<file path="src/rtl/alu_serie_ctrl_if.sv">
// rtl/alu_serie_ctrl_if.sv - host command/result bundle for the bit-serial ALU sequencer
interface alu_serie_ctrl_if #(
  parameter int ANCHO = 8
);
  logic             inicio;
  logic [2:0]       op;
  logic [ANCHO-1:0] a;
  logic [ANCHO-1:0] b;
  logic             ocupado;
  logic             listo;
  logic [ANCHO-1:0] resultado;
  logic             acarreo;

  modport master (
    output inicio, op, a, b,
    input  ocupado, listo, resultado, acarreo
  );

  modport slave (
    input  inicio, op, a, b,
    output ocupado, listo, resultado, acarreo
  );
endinterface

</file>
<file path="src/rtl/alu_serie_ctrl.sv">
// rtl/alu_serie_ctrl.sv - LSB-first bit-serial sequencer for a 1-bit ALU (optional flags: ALU_SERIE_BANDERAS_EN)
module alu_serie_ctrl #(
  parameter int ANCHO = 8
) (
  input  logic             clk,
  input  logic             rst_n,
  alu_serie_ctrl_if.slave  host,
  output logic             alu_numero1,
  output logic             alu_numero2,
  output logic [2:0]       alu_codigo,
  output logic             alu_in,
  input  logic             alu_salida
`ifdef ALU_SERIE_BANDERAS_EN
  ,
  output logic             cero,
  output logic             desborde
`endif
);

  localparam int CW = $clog2(ANCHO);
  localparam logic [2:0] OP_ADD = 3'b001;
  localparam logic [2:0] OP_SUB = 3'b010;
  localparam logic [2:0] OP_OR  = 3'b100;
  localparam logic [2:0] OP_AND = 3'b101;
  localparam logic [2:0] OP_NOT = 3'b110;

  typedef enum logic [1:0] {REPOSO, CALCULO, FIN} estado_t;

  estado_t          state_q, state_d;
  logic [ANCHO-1:0] a_q, a_d, b_q, b_d, res_q, res_d;
  logic [ANCHO-1:0] resultado_q, resultado_d, res_sig;
  logic [2:0]       op_q, op_d;
  logic             carry_q, carry_d, carry_sig;
  logic             acarreo_q, acarreo_d;
  logic [CW-1:0]    cnt_q, cnt_d;
`ifdef ALU_SERIE_BANDERAS_EN
  logic             cero_q, cero_d, desborde_q, desborde_d;
`endif

  function automatic logic op_valida(input logic [2:0] o);
    return (o == OP_ADD) || (o == OP_SUB) || (o == OP_OR) ||
           (o == OP_AND) || (o == OP_NOT);
  endfunction

  always_comb begin
    state_d     = state_q;
    a_d         = a_q;
    b_d         = b_q;
    op_d        = op_q;
    res_d       = res_q;
    carry_d     = carry_q;
    cnt_d       = cnt_q;
    resultado_d = resultado_q;
    acarreo_d   = acarreo_q;
`ifdef ALU_SERIE_BANDERAS_EN
    cero_d      = cero_q;
    desborde_d  = desborde_q;
`endif
    res_sig      = {alu_salida, res_q[ANCHO-1:1]};
    carry_sig    = 1'b0;
    alu_numero1  = 1'b0;
    alu_numero2  = 1'b0;
    alu_codigo   = 3'b000;
    alu_in       = 1'b0;
    host.ocupado = 1'b0;
    host.listo   = 1'b0;

    case (state_q)
      REPOSO: begin
        if (host.inicio) begin
          if (op_valida(host.op)) begin
            a_d     = host.a;
            b_d     = host.b;
            op_d    = host.op;
            res_d   = '0;
            carry_d = 1'b0;
            cnt_d   = '0;
            state_d = CALCULO;
          end else begin
            resultado_d = '0;
            acarreo_d   = 1'b0;
`ifdef ALU_SERIE_BANDERAS_EN
            cero_d      = 1'b1;
            desborde_d  = 1'b0;
`endif
            state_d     = FIN;
          end
        end
      end
      CALCULO: begin
        host.ocupado = 1'b1;
        alu_numero1  = a_q[0];
        alu_numero2  = b_q[0];
        alu_codigo   = op_q;
        alu_in       = carry_q;
        // The ALU has no carry-out, so carry/borrow is regenerated here from the same bits.
        case (op_q)
          OP_ADD:  carry_sig = (a_q[0] & b_q[0]) | (carry_q & (a_q[0] ^ b_q[0]));
          OP_SUB:  carry_sig = (~a_q[0] & b_q[0]) | (carry_q & ~(a_q[0] ^ b_q[0]));
          default: carry_sig = 1'b0;
        endcase
        carry_d = carry_sig;
        res_d   = res_sig;
        a_d     = a_q >> 1;
        b_d     = b_q >> 1;
        cnt_d   = cnt_q + CW'(1);
        if (cnt_q == CW'(ANCHO - 1)) begin
          resultado_d = res_sig;
          acarreo_d   = carry_sig;
`ifdef ALU_SERIE_BANDERAS_EN
          cero_d      = (res_sig == '0);
          desborde_d  = ((op_q == OP_ADD) || (op_q == OP_SUB)) ? (carry_q ^ carry_sig) : 1'b0;
`endif
          state_d     = FIN;
        end
      end
      FIN: begin
        host.listo = 1'b1;
        state_d    = REPOSO;
      end
      default: state_d = REPOSO;
    endcase
  end

  always_ff @(posedge clk or negedge rst_n) begin
    if (!rst_n) begin
      state_q     <= REPOSO;
      a_q         <= '0;
      b_q         <= '0;
      op_q        <= '0;
      res_q       <= '0;
      carry_q     <= 1'b0;
      cnt_q       <= '0;
      resultado_q <= '0;
      acarreo_q   <= 1'b0;
`ifdef ALU_SERIE_BANDERAS_EN
      cero_q      <= 1'b0;
      desborde_q  <= 1'b0;
`endif
    end else begin
      state_q     <= state_d;
      a_q         <= a_d;
      b_q         <= b_d;
      op_q        <= op_d;
      res_q       <= res_d;
      carry_q     <= carry_d;
      cnt_q       <= cnt_d;
      resultado_q <= resultado_d;
      acarreo_q   <= acarreo_d;
`ifdef ALU_SERIE_BANDERAS_EN
      cero_q      <= cero_d;
      desborde_q  <= desborde_d;
`endif
    end
  end

  assign host.resultado = resultado_q;
  assign host.acarreo   = acarreo_q;
`ifdef ALU_SERIE_BANDERAS_EN
  assign cero     = cero_q;
  assign desborde = desborde_q;
`endif

endmodule
</file>
<file path="src/flat_wrapper.sv">
// flat-port wrapper written by rule: the top's interface ports become plain ports
module alu_serie_ctrl_flat 
#(
  parameter int ANCHO = 8
)
  (clk, rst_n, alu_numero1, alu_numero2, alu_codigo, alu_in, alu_salida, host_inicio, host_op, host_a, host_b, host_ocupado, host_listo, host_resultado, host_acarreo);
  alu_serie_ctrl_if #(.ANCHO(ANCHO)) host_i ();
  input  logic clk;
  input  logic rst_n;
  output logic alu_numero1;
  output logic alu_numero2;
  output logic [2:0] alu_codigo;
  output logic alu_in;
  input  logic alu_salida;
  input wire logic [$bits(host_i.inicio)-1:0] host_inicio;
  input wire logic [$bits(host_i.op)-1:0] host_op;
  input wire logic [$bits(host_i.a)-1:0] host_a;
  input wire logic [$bits(host_i.b)-1:0] host_b;
  output wire logic [$bits(host_i.ocupado)-1:0] host_ocupado;
  output wire logic [$bits(host_i.listo)-1:0] host_listo;
  output wire logic [$bits(host_i.resultado)-1:0] host_resultado;
  output wire logic [$bits(host_i.acarreo)-1:0] host_acarreo;
  assign host_i.inicio = host_inicio;
  assign host_i.op = host_op;
  assign host_i.a = host_a;
  assign host_i.b = host_b;
  assign host_ocupado = host_i.ocupado;
  assign host_listo = host_i.listo;
  assign host_resultado = host_i.resultado;
  assign host_acarreo = host_i.acarreo;
  alu_serie_ctrl #(.ANCHO(ANCHO)) u_core (.clk(clk), .rst_n(rst_n), .host(host_i), .alu_numero1(alu_numero1), .alu_numero2(alu_numero2), .alu_codigo(alu_codigo), .alu_in(alu_in), .alu_salida(alu_salida));
endmodule
</file>
<file path="config.mk">
export PLATFORM = asap7
export DESIGN_NAME = alu_serie_ctrl_flat
export DESIGN_NICKNAME = d
export VERILOG_FILES = /design/src/rtl/alu_serie_ctrl_if.sv /design/src/rtl/alu_serie_ctrl.sv /design/src/flat_wrapper.sv
export SDC_FILE = /design/constraint.sdc
export NUM_CORES = 1
export LEC_CHECK = 0
export ABC_CLOCK_PERIOD_IN_PS = 170
export BUFFER_PORTS_ARGS = -buffer_cell BUFx2_ASAP7_75t_R
export CORE_MARGIN = 3
export CORE_UTILIZATION = 40
export CORNER = BC
export CTS_CLUSTER_SIZE = 16
export DETAILED_ROUTE_END_ITERATION = 7
export GPL_TIMING_DRIVEN = 0
export PLACE_DENSITY = 0.76
export REMOVE_ABC_BUFFERS = 1
export SETUP_SLACK_MARGIN = 5.0
export SYNTH_ARGS = -nofsm -noshare
export SYNTH_HDL_FRONTEND = slang
export SYNTH_SLANG_ARGS = --single-unit
</file>
<file path="constraint.sdc">
# times in ps, capacitances in fF
create_clock -name clk -period 170 [get_ports clk]
set_input_delay 17 -clock clk [delete_from_list [all_inputs] [get_ports clk]]
set_output_delay 17 -clock clk [all_outputs]
set_load 1 [all_outputs]
</file>
==> flow_metrics.py, run 1 <==
metrics = {
    "hold_path": {
        "hold_path_class": "input port to register",
    },
    "place": {
        "gp_congestion": 0.5098,
        "dp_hpwl_um": 441.4,
        "placed_cell_area_um2": 35.25,
        "io_buffers": 39,
    },
    "critical_path": {
        "crit_top_cell": "BUFx3",
        "end_kind": "output port",
        "crit_chain": "BUFx3 > NAND2x2 > BUFx6f > NOR2x1 > BUFx3",
        "crit_start": "u_core.state_q[1]",
        "critPathKind": "register to output port",
        "slowest_delay_ps": 55,
        "arrival_ps": 172,
        "rr_endpoint": "u_core.b_q[1]",
        "reg2reg_depth": 5,
        "r2r_start": "u_core.state_q[1]",
        "cp-start-kind": "register",
        "worstPathMaxFanout": 7,
        "worst_path_max_delay_cell": "DFFASRHQNx1",
        "rrSetupSlack_ps": -16,
        "endpoint": "alu_numero1",
        "required_ps": 153,
    },
    "floorplanning": {
        "initial_utilization_pct": 41.51,
        "die_area_um2": 214.2,
        "core_um2": 71.86,
        "die_y_um": 14.64,
        "fp.dieW_um": 14.64,
        "ioPinCount": 40,
        "rows": 31,
    },
    "synth": {
        "synth-compound-area-share_pct": 25.22,
        "yosys_warnings": 1,
        "postSynth.asyncResetShare_pct": 100.0,
        "synth_flop_cell": "DFFASRHQNx1",
        "netlist_area_um2": 29.83,
        "synth-xor-area-share_pct": 1.075,
        "avgSynthCellArea_um2": 0.1578,
        "ys_top_cells_by_area": "DFFASRHQNx1, OAI22x1, AOI21x1, OA211x2, OR3x1",
        "netlist_instances": 189,
        "synth_most_common_cell": "DFFASRHQNx1",
        "synth_fa_ha_area_share_pct": 0,
        "yosysTopAreaCell": "DFFASRHQNx1",
        "yosys-top-cells-count": "DFFASRHQNx1, INVx1, OR3x1, OAI22x1, AOI21x1",
        "yosys.area_share.simple_pct": 13.15,
        "synth_comb_area_leader": "compound AO/OA/AOI/OAI gates",
        "synthDistinctLibCells": 31,
        "synth_top_cell_area_share_pct": 52.10,
        "ys_seq_area_share_pct": 52.10,
        "synth-seq-cells": 41,
    },
    "cts": {
        "htreeDepth": 2,
        "clk_latency_ps": 42,
        "tritoncts": "built",
        "clkSinkCount": 41,
        "clockBufferDepth": 2,
        "cts_buffers": 5,
        "clk_pin_slew_ps": 32,
        "cts-root-buf": "BUFx2",
    },
    "detailed_routing": {
        "first_pass_iters": 4,
        "wire_per_inst_um": 1.827,
        "vias": 2278,
        "drt_wl_total_um": 709,
        "via_per_inst": 5.871,
        "ant_nets": 0,
        "drc": 0,
        "drt-initial-drc-count": 73,
    },
    "sta": {
        "finalCriticalPeriod_ps": 188.6,
        "finalSetupViolCount": 31,
        "max_slew_margin_pct": 57.92,
        "rsz0062_at_grt": "true",
        "fin_crit_sh_pct": 110.9,
        "layout_setup_ws_ps": -18.55,
        "clock_skew_ps": 5.611,
        "max_slew.worst_pin.slew_ps": 134.7,
        "hold_viol_final": 0,
        "max_freq_mhz": 5304,
        "drv_slew": 0,
    },
    "global_route": {
        "grt_max_degree": 42,
        "grt_pass1_wl_um": 1092,
        "grt_pass1_vias": 2064,
        "grtUsageTotal_pct": 3.979,
        "grt-ovfl-total": 0,
    },
    "run_status": {
        "violations": "setup timing",
        "status": "finished with violations",
    },
    "cells_and_area": {
        "finish.utilization_pct": 58.92,
        "layout.nets": 348,
        "fin_area_um2": 42.34,
        "fillers": 357,
        "ff_latch_area_um2": 15.54,
        "multiInputGateArea_um2": 12.25,
        "drive_gt1_share_pct": 44.48,
        "diodes": 0,
        "area_growth_pct": 41.93,
    },
    "power_and_ir_drop": {
        "powerDensity_nw_per_um2": 53100,
        "power_leakage_nw": 20.41,
        "finalPower_mw": 2.248,
        "vdd_drop_max_mv": 11.99,
    },
    "flow_run": {
        "maxCapViolations": 0,
    },
}
-- flip-flops by register name, summed over array words and instances (netlist names) --
register / count
u_core.res_q: 7
u_core.host.acarreo: 1
u_core.b_q: 8
u_core.cnt_q: 3
u_core.state_q: 2
u_core.a_q: 8
u_core.host.resultado: 8
u_core.carry_q: 1
u_core.op_q: 3
-- worst max-delay path, delay by kind of cell, from the launching register on --
| family | cells | cell delay, ps |
|---|---|---|
| flip-flops | 1 | 55 |
| buffers and inverters | 3 | 53 |
| AND/OR/NAND/NOR | 2 | 19 |
-- kinds of logic after synthesis --
| family | after synthesis |
|---|---|
| compound gates | 62 |
| xor+xnor | 2 |
| buf+inv | 42 |
| flops | 41 |
| other cells | 1 |
| simple gates | 41 |
-- power by group --
group	internal [mW]	switching, mW
Combinational	0.681	0.546
Sequential	0.597	0.174
Clock	0.124	0.127
Total	1.40	0.846
-- worst min-delay path by stage --
stage / end / start / depth (start not counted) / slack [ps]
global route: u_core.a_q[2] / host_a[2] / 4 / 0.3
global placement: u_core.op_q[1] / host_op[0] / 2 / 28
detailed placement: u_core.op_q[1] / host_op[0] / 2 / 28
CTS: u_core.b_q[3] / host_b[3] / 4 / 0.02
floorplan: u_core.a_q[0] / rst_n / 0 / 0.1
finish: u_core.a_q[2] / host_a[2] / 4 / 2
-- layout make-up --
type                    count  share of cell area (%)
clock buffers               7                   1.963
clock inverters             1                  0.2066
inverters                  32                   3.685
multi-input cells         107                   28.93
flip-flops and latches     41                   36.71
well taps                  62                   4.270
tie cells                  41                   4.236
repair buffers             97                   20.01
-- through the flow --
| step | worst slack, ps | instances | TNS (ps) | hold slack, ps |
|---|---|---|---|---|
| 6_report | -18.55 | 388 | -324.5 | 1.903 |
| 5_1_grt | -23.43 | 388 | -412.6 | 0.3001 |
| 4_1_cts | -14.57 | 373 | -225.2 | 0.01766 |
| 3_5_place_dp | -89.65 | 320 | -2815 | 28.36 |
| 3_3_place_gp | -88.23 | 320 | -2761 | 28.35 |
| 2_1_floorplan | -59.22 | 219 | -1614 | 0.09650 |
-- what timing repair did --
action / in CTS / in global routing
endpoints found under the setup margin: 48 / 45
setup buffers: 27 / 6
pin swaps: 7 / 4
gates resized for setup: 31 / 4
hold endpoints to repair: 17 / 9
cloned: 3 / 0
hold buffers: 15 / 9
-- placed cells by master (no fill, tap or decap), types with 5 or more instances in the layout --
cell type	synthesis	routed
NOR2x1	7	6
BUFx2	3	60
TIEHIx1	1	41
OAI22x1	16	16
DFFASRHQNx1	41	41
BUFx3	4	28
AOI21x1	15	15
OR3x1	17	16
OA211x2	14	14
INVx1	29	29
AO21x1	6	5
BUFx6f	2	13
-- metal layers --
metal  up-vias  global-route usage [%]  wire length, um
M1         882                       -                -
M2        1229                   7.928              227
M3         143                   7.461              342
M4          24                   2.711              110
M5           0                   1.462               28
M6           0                       0                0
M7           -                       0                0
Power figures use the tool's default switching activity.
==> run 2, diff against run 1 <==
--- a/config.mk
+++ b/config.mk
@@ -12,10 +12,11 @@
 export CORNER = BC
 export CTS_CLUSTER_SIZE = 16
 export DETAILED_ROUTE_END_ITERATION = 7
-export GPL_TIMING_DRIVEN = 0
 export PLACE_DENSITY = 0.76
 export REMOVE_ABC_BUFFERS = 1
 export SETUP_SLACK_MARGIN = 5.0
+export SKIP_CTS_REPAIR_TIMING = 1
 export SYNTH_ARGS = -nofsm -noshare
 export SYNTH_HDL_FRONTEND = slang
 export SYNTH_SLANG_ARGS = --single-unit
+export TNS_END_PERCENT = 10
==> flow_metrics.py, run 2 (synthesis gave the netlist of run 1 again) <==
metrics = {
    "run_status": {
        "status": "finished with violations",
        "violations": "hold timing, setup timing",
    },
    "flow_run": {
        "maxCapViolations": 0,
    },
    "sta": {
        "drv_slew": 0,
        "finalCriticalPeriod_ps": 191.0,
        "max_freq_mhz": 5234,
        "hold_viol_final": 1,
        "max_slew.worst_pin.slew_ps": 140.8,
        "finalSetupViolCount": 32,
        "clock_skew_ps": 3.660,
        "fin_crit_sh_pct": 112.4,
        "rsz0062_at_grt": "true",
        "whs_ps": -0.01203,
        "max_slew_margin_pct": 56.01,
        "layout_setup_ws_ps": -21.04,
    },
    "critical_path": {
        "critPathKind": "register to output port",
        "worstPathMaxFanout": 7,
        "required_ps": 153,
        "end_kind": "output port",
        "crit_chain": "INVx3 > NAND2x2 > BUFx6f > NOR2x1 > BUFx3",
        "cp-start-kind": "register",
        "slowest_delay_ps": 62,
        "arrival_ps": 174,
        "r2r_start": "u_core.state_q[1]",
        "worst_path_max_delay_cell": "DFFASRHQNx1",
        "crit_start": "u_core.state_q[0]",
    },
    "cts": {
        "clockBufferDepth": 2,
        "tritoncts": "built",
        "clkSinkCount": 41,
        "clk_pin_slew_ps": 31,
        "cts_buffers": 5,
        "cts-root-buf": "BUFx2",
        "clk_latency_ps": 41,
        "htreeDepth": 2,
    },
    "detailed_routing": {
        "via_per_inst": 5.830,
        "ant_nets": 0,
        "first_pass_iters": 2,
        "drt-initial-drc-count": 84,
        "drc": 0,
        "drt_wl_total_um": 639,
        "vias": 2198,
        "wire_per_inst_um": 1.695,
    },
    "cells_and_area": {
        "multiInputGateArea_um2": 11.81,
        "layout.cells.most_common": "BUFx2",
        "area_growth_pct": 35.38,
        "ff_latch_area_um2": 15.54,
        "fillers": 353,
        "layout.nets": 337,
        "diodes": 0,
        "drive_gt1_share_pct": 41.27,
        "mostFrequentLayoutCells": "BUFx2, DFFASRHQNx1, TIEHIx1, INVx1, BUFx3",
        "fin_area_um2": 40.39,
        "final_cells": 377,
    },
    "floorplanning": {
        "die_area_um2": 214.2,
        "die_y_um": 14.64,
        "ioPinCount": 40,
        "core_um2": 71.86,
        "fp.dieW_um": 14.64,
        "initial_utilization_pct": 41.51,
        "rows": 31,
    },
    "place": {
        "io_buffers": 39,
        "dpl_worst_slack_ps": 1.613,
        "placed_cells": 336,
        "placed_cell_area_um2": 36.77,
        "gp_congestion": 0.5074,
        "dp_hpwl_um": 488.7,
    },
    "global_route": {
        "grt-ovfl-total": 0,
        "grt_pass1_wl_um": 975,
        "grt_pass1_vias": 1971,
        "grt_max_degree": 42,
        "grtUsageTotal_pct": 3.497,
    },
    "power_and_ir_drop": {
        "power_leakage_nw": 18.46,
        "powerDensity_nw_per_um2": 50870,
        "vdd_drop_max_mv": 12.90,
    },
    "hold_path": {
        "hold_start": "host_b[6]",
        "hold_path_class": "input port to register",
    },
}
run 2: changes by cell type in the layout (fill, tap and decap cells not counted), sizes merged:
cell,change
NOR2,-1
BUF,-11
AO32,-1
INV,+2
run 2: stage by stage:
| step | setup TNS (ps) | hold WS, ps | total power, mW | utilization, % |
|---|---|---|---|---|
| after global placement | 0 | 28.27 | 1.767 | 51.17 |
| after CTS | -205.5 | -18.94 | 1.961 | 52.04 |
| after global routing | -537.1 | 0.2173 | 2.137 | 56.20 |
| final | -441.7 | -0.01203 | 2.055 | 56.20 |
| after floorplan | -1614 | 0.09650 | 1.494 | - |
| after detailed placement | 0 | 28.43 | 1.781 | 51.17 |
run 2: final timing paths:
kind,to,slack (ps),cells after the start
worst max-delay path,alu_in,-21,5
worst min-delay path,u_core.b_q[6],-0.01,4
worst max register to register,u_core.b_q[0],-18,8
worst min register to register,u_core.host.resultado[2],39,1
max in group asynchronous,u_core.op_q[2],133,2
min in group asynchronous,u_core.host.resultado[0],4,2
run 2: worst max-delay path: cells and delay by family (launching register included):
family,cells,cell delay [ps]
buf+inv,3,44
flops,1,62
simple gates,2,25
run 2: report_power, final:
group          internal (mW)  switching (mW)
logic                  0.598           0.505
registers              0.597           0.167
clock network         0.0531           0.135
total                   1.25           0.806
run 2: routing by layer:
layer / vias to the layer above / wire [um] / GRT usage, %
M1: 855 / - / -
M2: 1209 / 228 / 7.058
M3: 111 / 304 / 6.481
M4: 23 / 80 / 2.527
M5: 0 / 26 / 1.143
M6: 0 / 0 / 0
M7: - / 0 / 0
run 2: area by class of cell:
type	count	share of cell area, %
Clock inverter	3	0.6498
Tap cell	62	4.477
Timing Repair Buffer	88	18.09
Inverter	32	3.718
Clock buffer	5	0.9025
Sequential cell	41	38.48
Multi-Input combinational cell	105	29.24
Tie cell	41	4.440
==> run 3, diff against run 2 <==
--- a/config.mk
+++ b/config.mk
@@ -5,14 +5,13 @@
 export SDC_FILE = /design/constraint.sdc
 export NUM_CORES = 1
 export LEC_CHECK = 0
-export ABC_CLOCK_PERIOD_IN_PS = 170
-export BUFFER_PORTS_ARGS = -buffer_cell BUFx2_ASAP7_75t_R
 export CORE_MARGIN = 3
-export CORE_UTILIZATION = 40
+export CORE_UTILIZATION = 56
 export CORNER = BC
 export CTS_CLUSTER_SIZE = 16
 export DETAILED_ROUTE_END_ITERATION = 7
-export PLACE_DENSITY = 0.76
+export DONT_BUFFER_PORTS = 1
+export PLACE_DENSITY = 0.89
 export REMOVE_ABC_BUFFERS = 1
 export SETUP_SLACK_MARGIN = 5.0
 export SKIP_CTS_REPAIR_TIMING = 1
==> flow_metrics.py, run 3 (synthesis gave the netlist of run 1 again) <==
metrics = {
    "hold_path": {
        "hold_path_class": "input port to register",
        "hold_start": "host_a[0]",
        "whs_path_depth": 4,
        "min_to": "u_core.a_q[0]",
    },
    "sta": {
        "max_freq_mhz": 5552,
        "hold_viol_final": 0,
        "clock_skew_ps": 3.814,
        "rsz0062_at_grt": "true",
        "max_slew.worst_pin.slew_ps": 141.4,
        "max_slew_margin_pct": 55.81,
        "finalCriticalPeriod_ps": 180.1,
        "fin_crit_sh_pct": 105.9,
        "drv_slew": 0,
        "layout_setup_ws_ps": -10.10,
        "finalSetupViolCount": 23,
        "tns_ps": -154.7,
    },
    "place": {
        "gp_congestion": 0.5336,
        "io_buffers": 0,
        "placed_cell_area_um2": 33.78,
        "dp_hpwl_um": 482.9,
        "dpl_worst_slack_ps": -2.626,
    },
    "cells_and_area": {
        "drive_gt1_share_pct": 38.46,
        "layout.nets": 321,
        "fin_area_um2": 39.25,
        "finish.utilization_pct": 77.27,
        "mostFrequentLayoutCells": "BUFx2, DFFASRHQNx1, TIEHIx1, INVx1, BUFx3",
        "layout.cells.most_common": "BUFx2",
        "diodes": 0,
        "area_growth_pct": 31.57,
    },
    "critical_path": {
        "crit_chain": "BUFx3 > AND2x4 > AO32x1 > BUFx6f > OA211x2 > AOI21x1",
        "required_ps": 197,
        "crit_buf_inv": 2,
        "worst_path_max_delay_cell": "DFFASRHQNx1",
        "end_kind": "register",
        "r2r_start": "u_core.state_q[1]",
        "reg2reg_depth": 6,
        "cp-start-kind": "register",
        "rr_endpoint": "u_core.b_q[6]",
        "cp_top_family": "compound AO/OA/AOI/OAI gates",
        "worstPathMaxFanout": 17,
        "arrival_ps": 208,
        "slowest_delay_ps": 47,
        "rrSetupSlack_ps": -10,
        "critPathKind": "register to register",
    },
    "global_route": {
        "grt-ovfl-total": 0,
        "grt_pass1_wl_um": 943,
        "grt_pass1_vias": 1840,
        "grtUsageTotal_pct": 4.184,
        "grt_max_degree": 42,
    },
    "floorplanning": {
        "fp.dieW_um": 13.30,
        "ioPinCount": 40,
        "core_um2": 50.80,
        "initial_utilization_pct": 58.73,
        "die_y_um": 13.30,
        "rows": 26,
        "die_area_um2": 176.8,
    },
    "run_status": {
        "status": "finished with violations",
        "violations": "setup timing",
    },
    "detailed_routing": {
        "wire_per_inst_um": 1.983,
        "wl_m2_um": 209,
        "via_per_inst": 6.319,
        "drt-initial-drc-count": 84,
        "vias": 2218,
        "drt_wl_total_um": 696,
        "top_layer": "M5",
        "drc": 0,
        "route.m4.wl_um": 108,
        "first_pass_iters": 4,
        "wl_m3_um": 334,
        "ant_nets": 0,
    },
    "power_and_ir_drop": {
        "finalPower_mw": 2.040,
        "vdd_drop_max_mv": 11.20,
        "powerDensity_nw_per_um2": 51960,
        "power_leakage_nw": 17.79,
    },
    "cts": {
        "clkSinkCount": 41,
        "cts_buffers": 5,
        "tritoncts": "built",
        "htreeDepth": 2,
        "clk_pin_slew_ps": 31,
        "clockBufferDepth": 2,
        "cts-root-buf": "BUFx2",
        "clk_latency_ps": 41,
    },
    "flow_run": {
        "maxCapViolations": 0,
    },
}
==> run 3: stage by stage <==
stage / cells / hold slack, ps
2_1_floorplan: 219 / 0.09650
3_3_place_gp: 288 / 2.319
3_5_place_dp: 288 / 1.530
4_1_cts: 296 / -47.08
5_1_grt: 351 / 0.2835
6_report: 351 / 1.005
==> run 3: where the power goes <==
part | total [mW] | switching (mW) | internal, mW
clock | 0.186 | 0.133 | 0.0529
sequential | 0.765 | 0.168 | 0.597
combinational | 1.09 | 0.515 | 0.573
total | 2.04 | 0.816 | 1.22
==> run 3: worst max-delay path by stage <==
stage                      startpoint                  endpoint  cells after the start
finish              u_core.state_q[1]             u_core.b_q[6]                      6
global placement    u_core.state_q[1]  u_core.host.resultado[6]                      5
floorplan           u_core.state_q[0]             u_core.a_q[0]                      4
CTS                 u_core.state_q[1]              host_ocupado                      5
detailed placement  u_core.state_q[1]  u_core.host.resultado[1]                      5
global route        u_core.state_q[1]              host_ocupado                      5
==> run 3: layout make-up <==
| cell class | instances | area (um^2) |
|---|---|---|
| Fill cell | 248 | 11.55 |
| Inverter | 32 | 1.560 |
| Tap cell | 52 | 1.516 |
| Timing Repair Buffer | 72 | 6.240 |
| Sequential cell | 41 | 15.54 |
| Multi-Input combinational cell | 105 | 11.97 |
| Tie cell | 41 | 1.793 |
| Clock buffer | 5 | 0.3645 |
| Clock inverter | 3 | 0.2624 |
==> run 3: worst min-delay path: stages <==
cell and delay, ps:
BUFx2 11, INVx1 5, OA211x2 18, AOI21x1 6
==> run 3: layer usage <==
layer,track usage [%],vias to the layer above
M1,-,823
M2,7.736,1211
M3,7.417,159
M4,3.658,25
M5,1.982,0
M6,0,0
M7,0,-
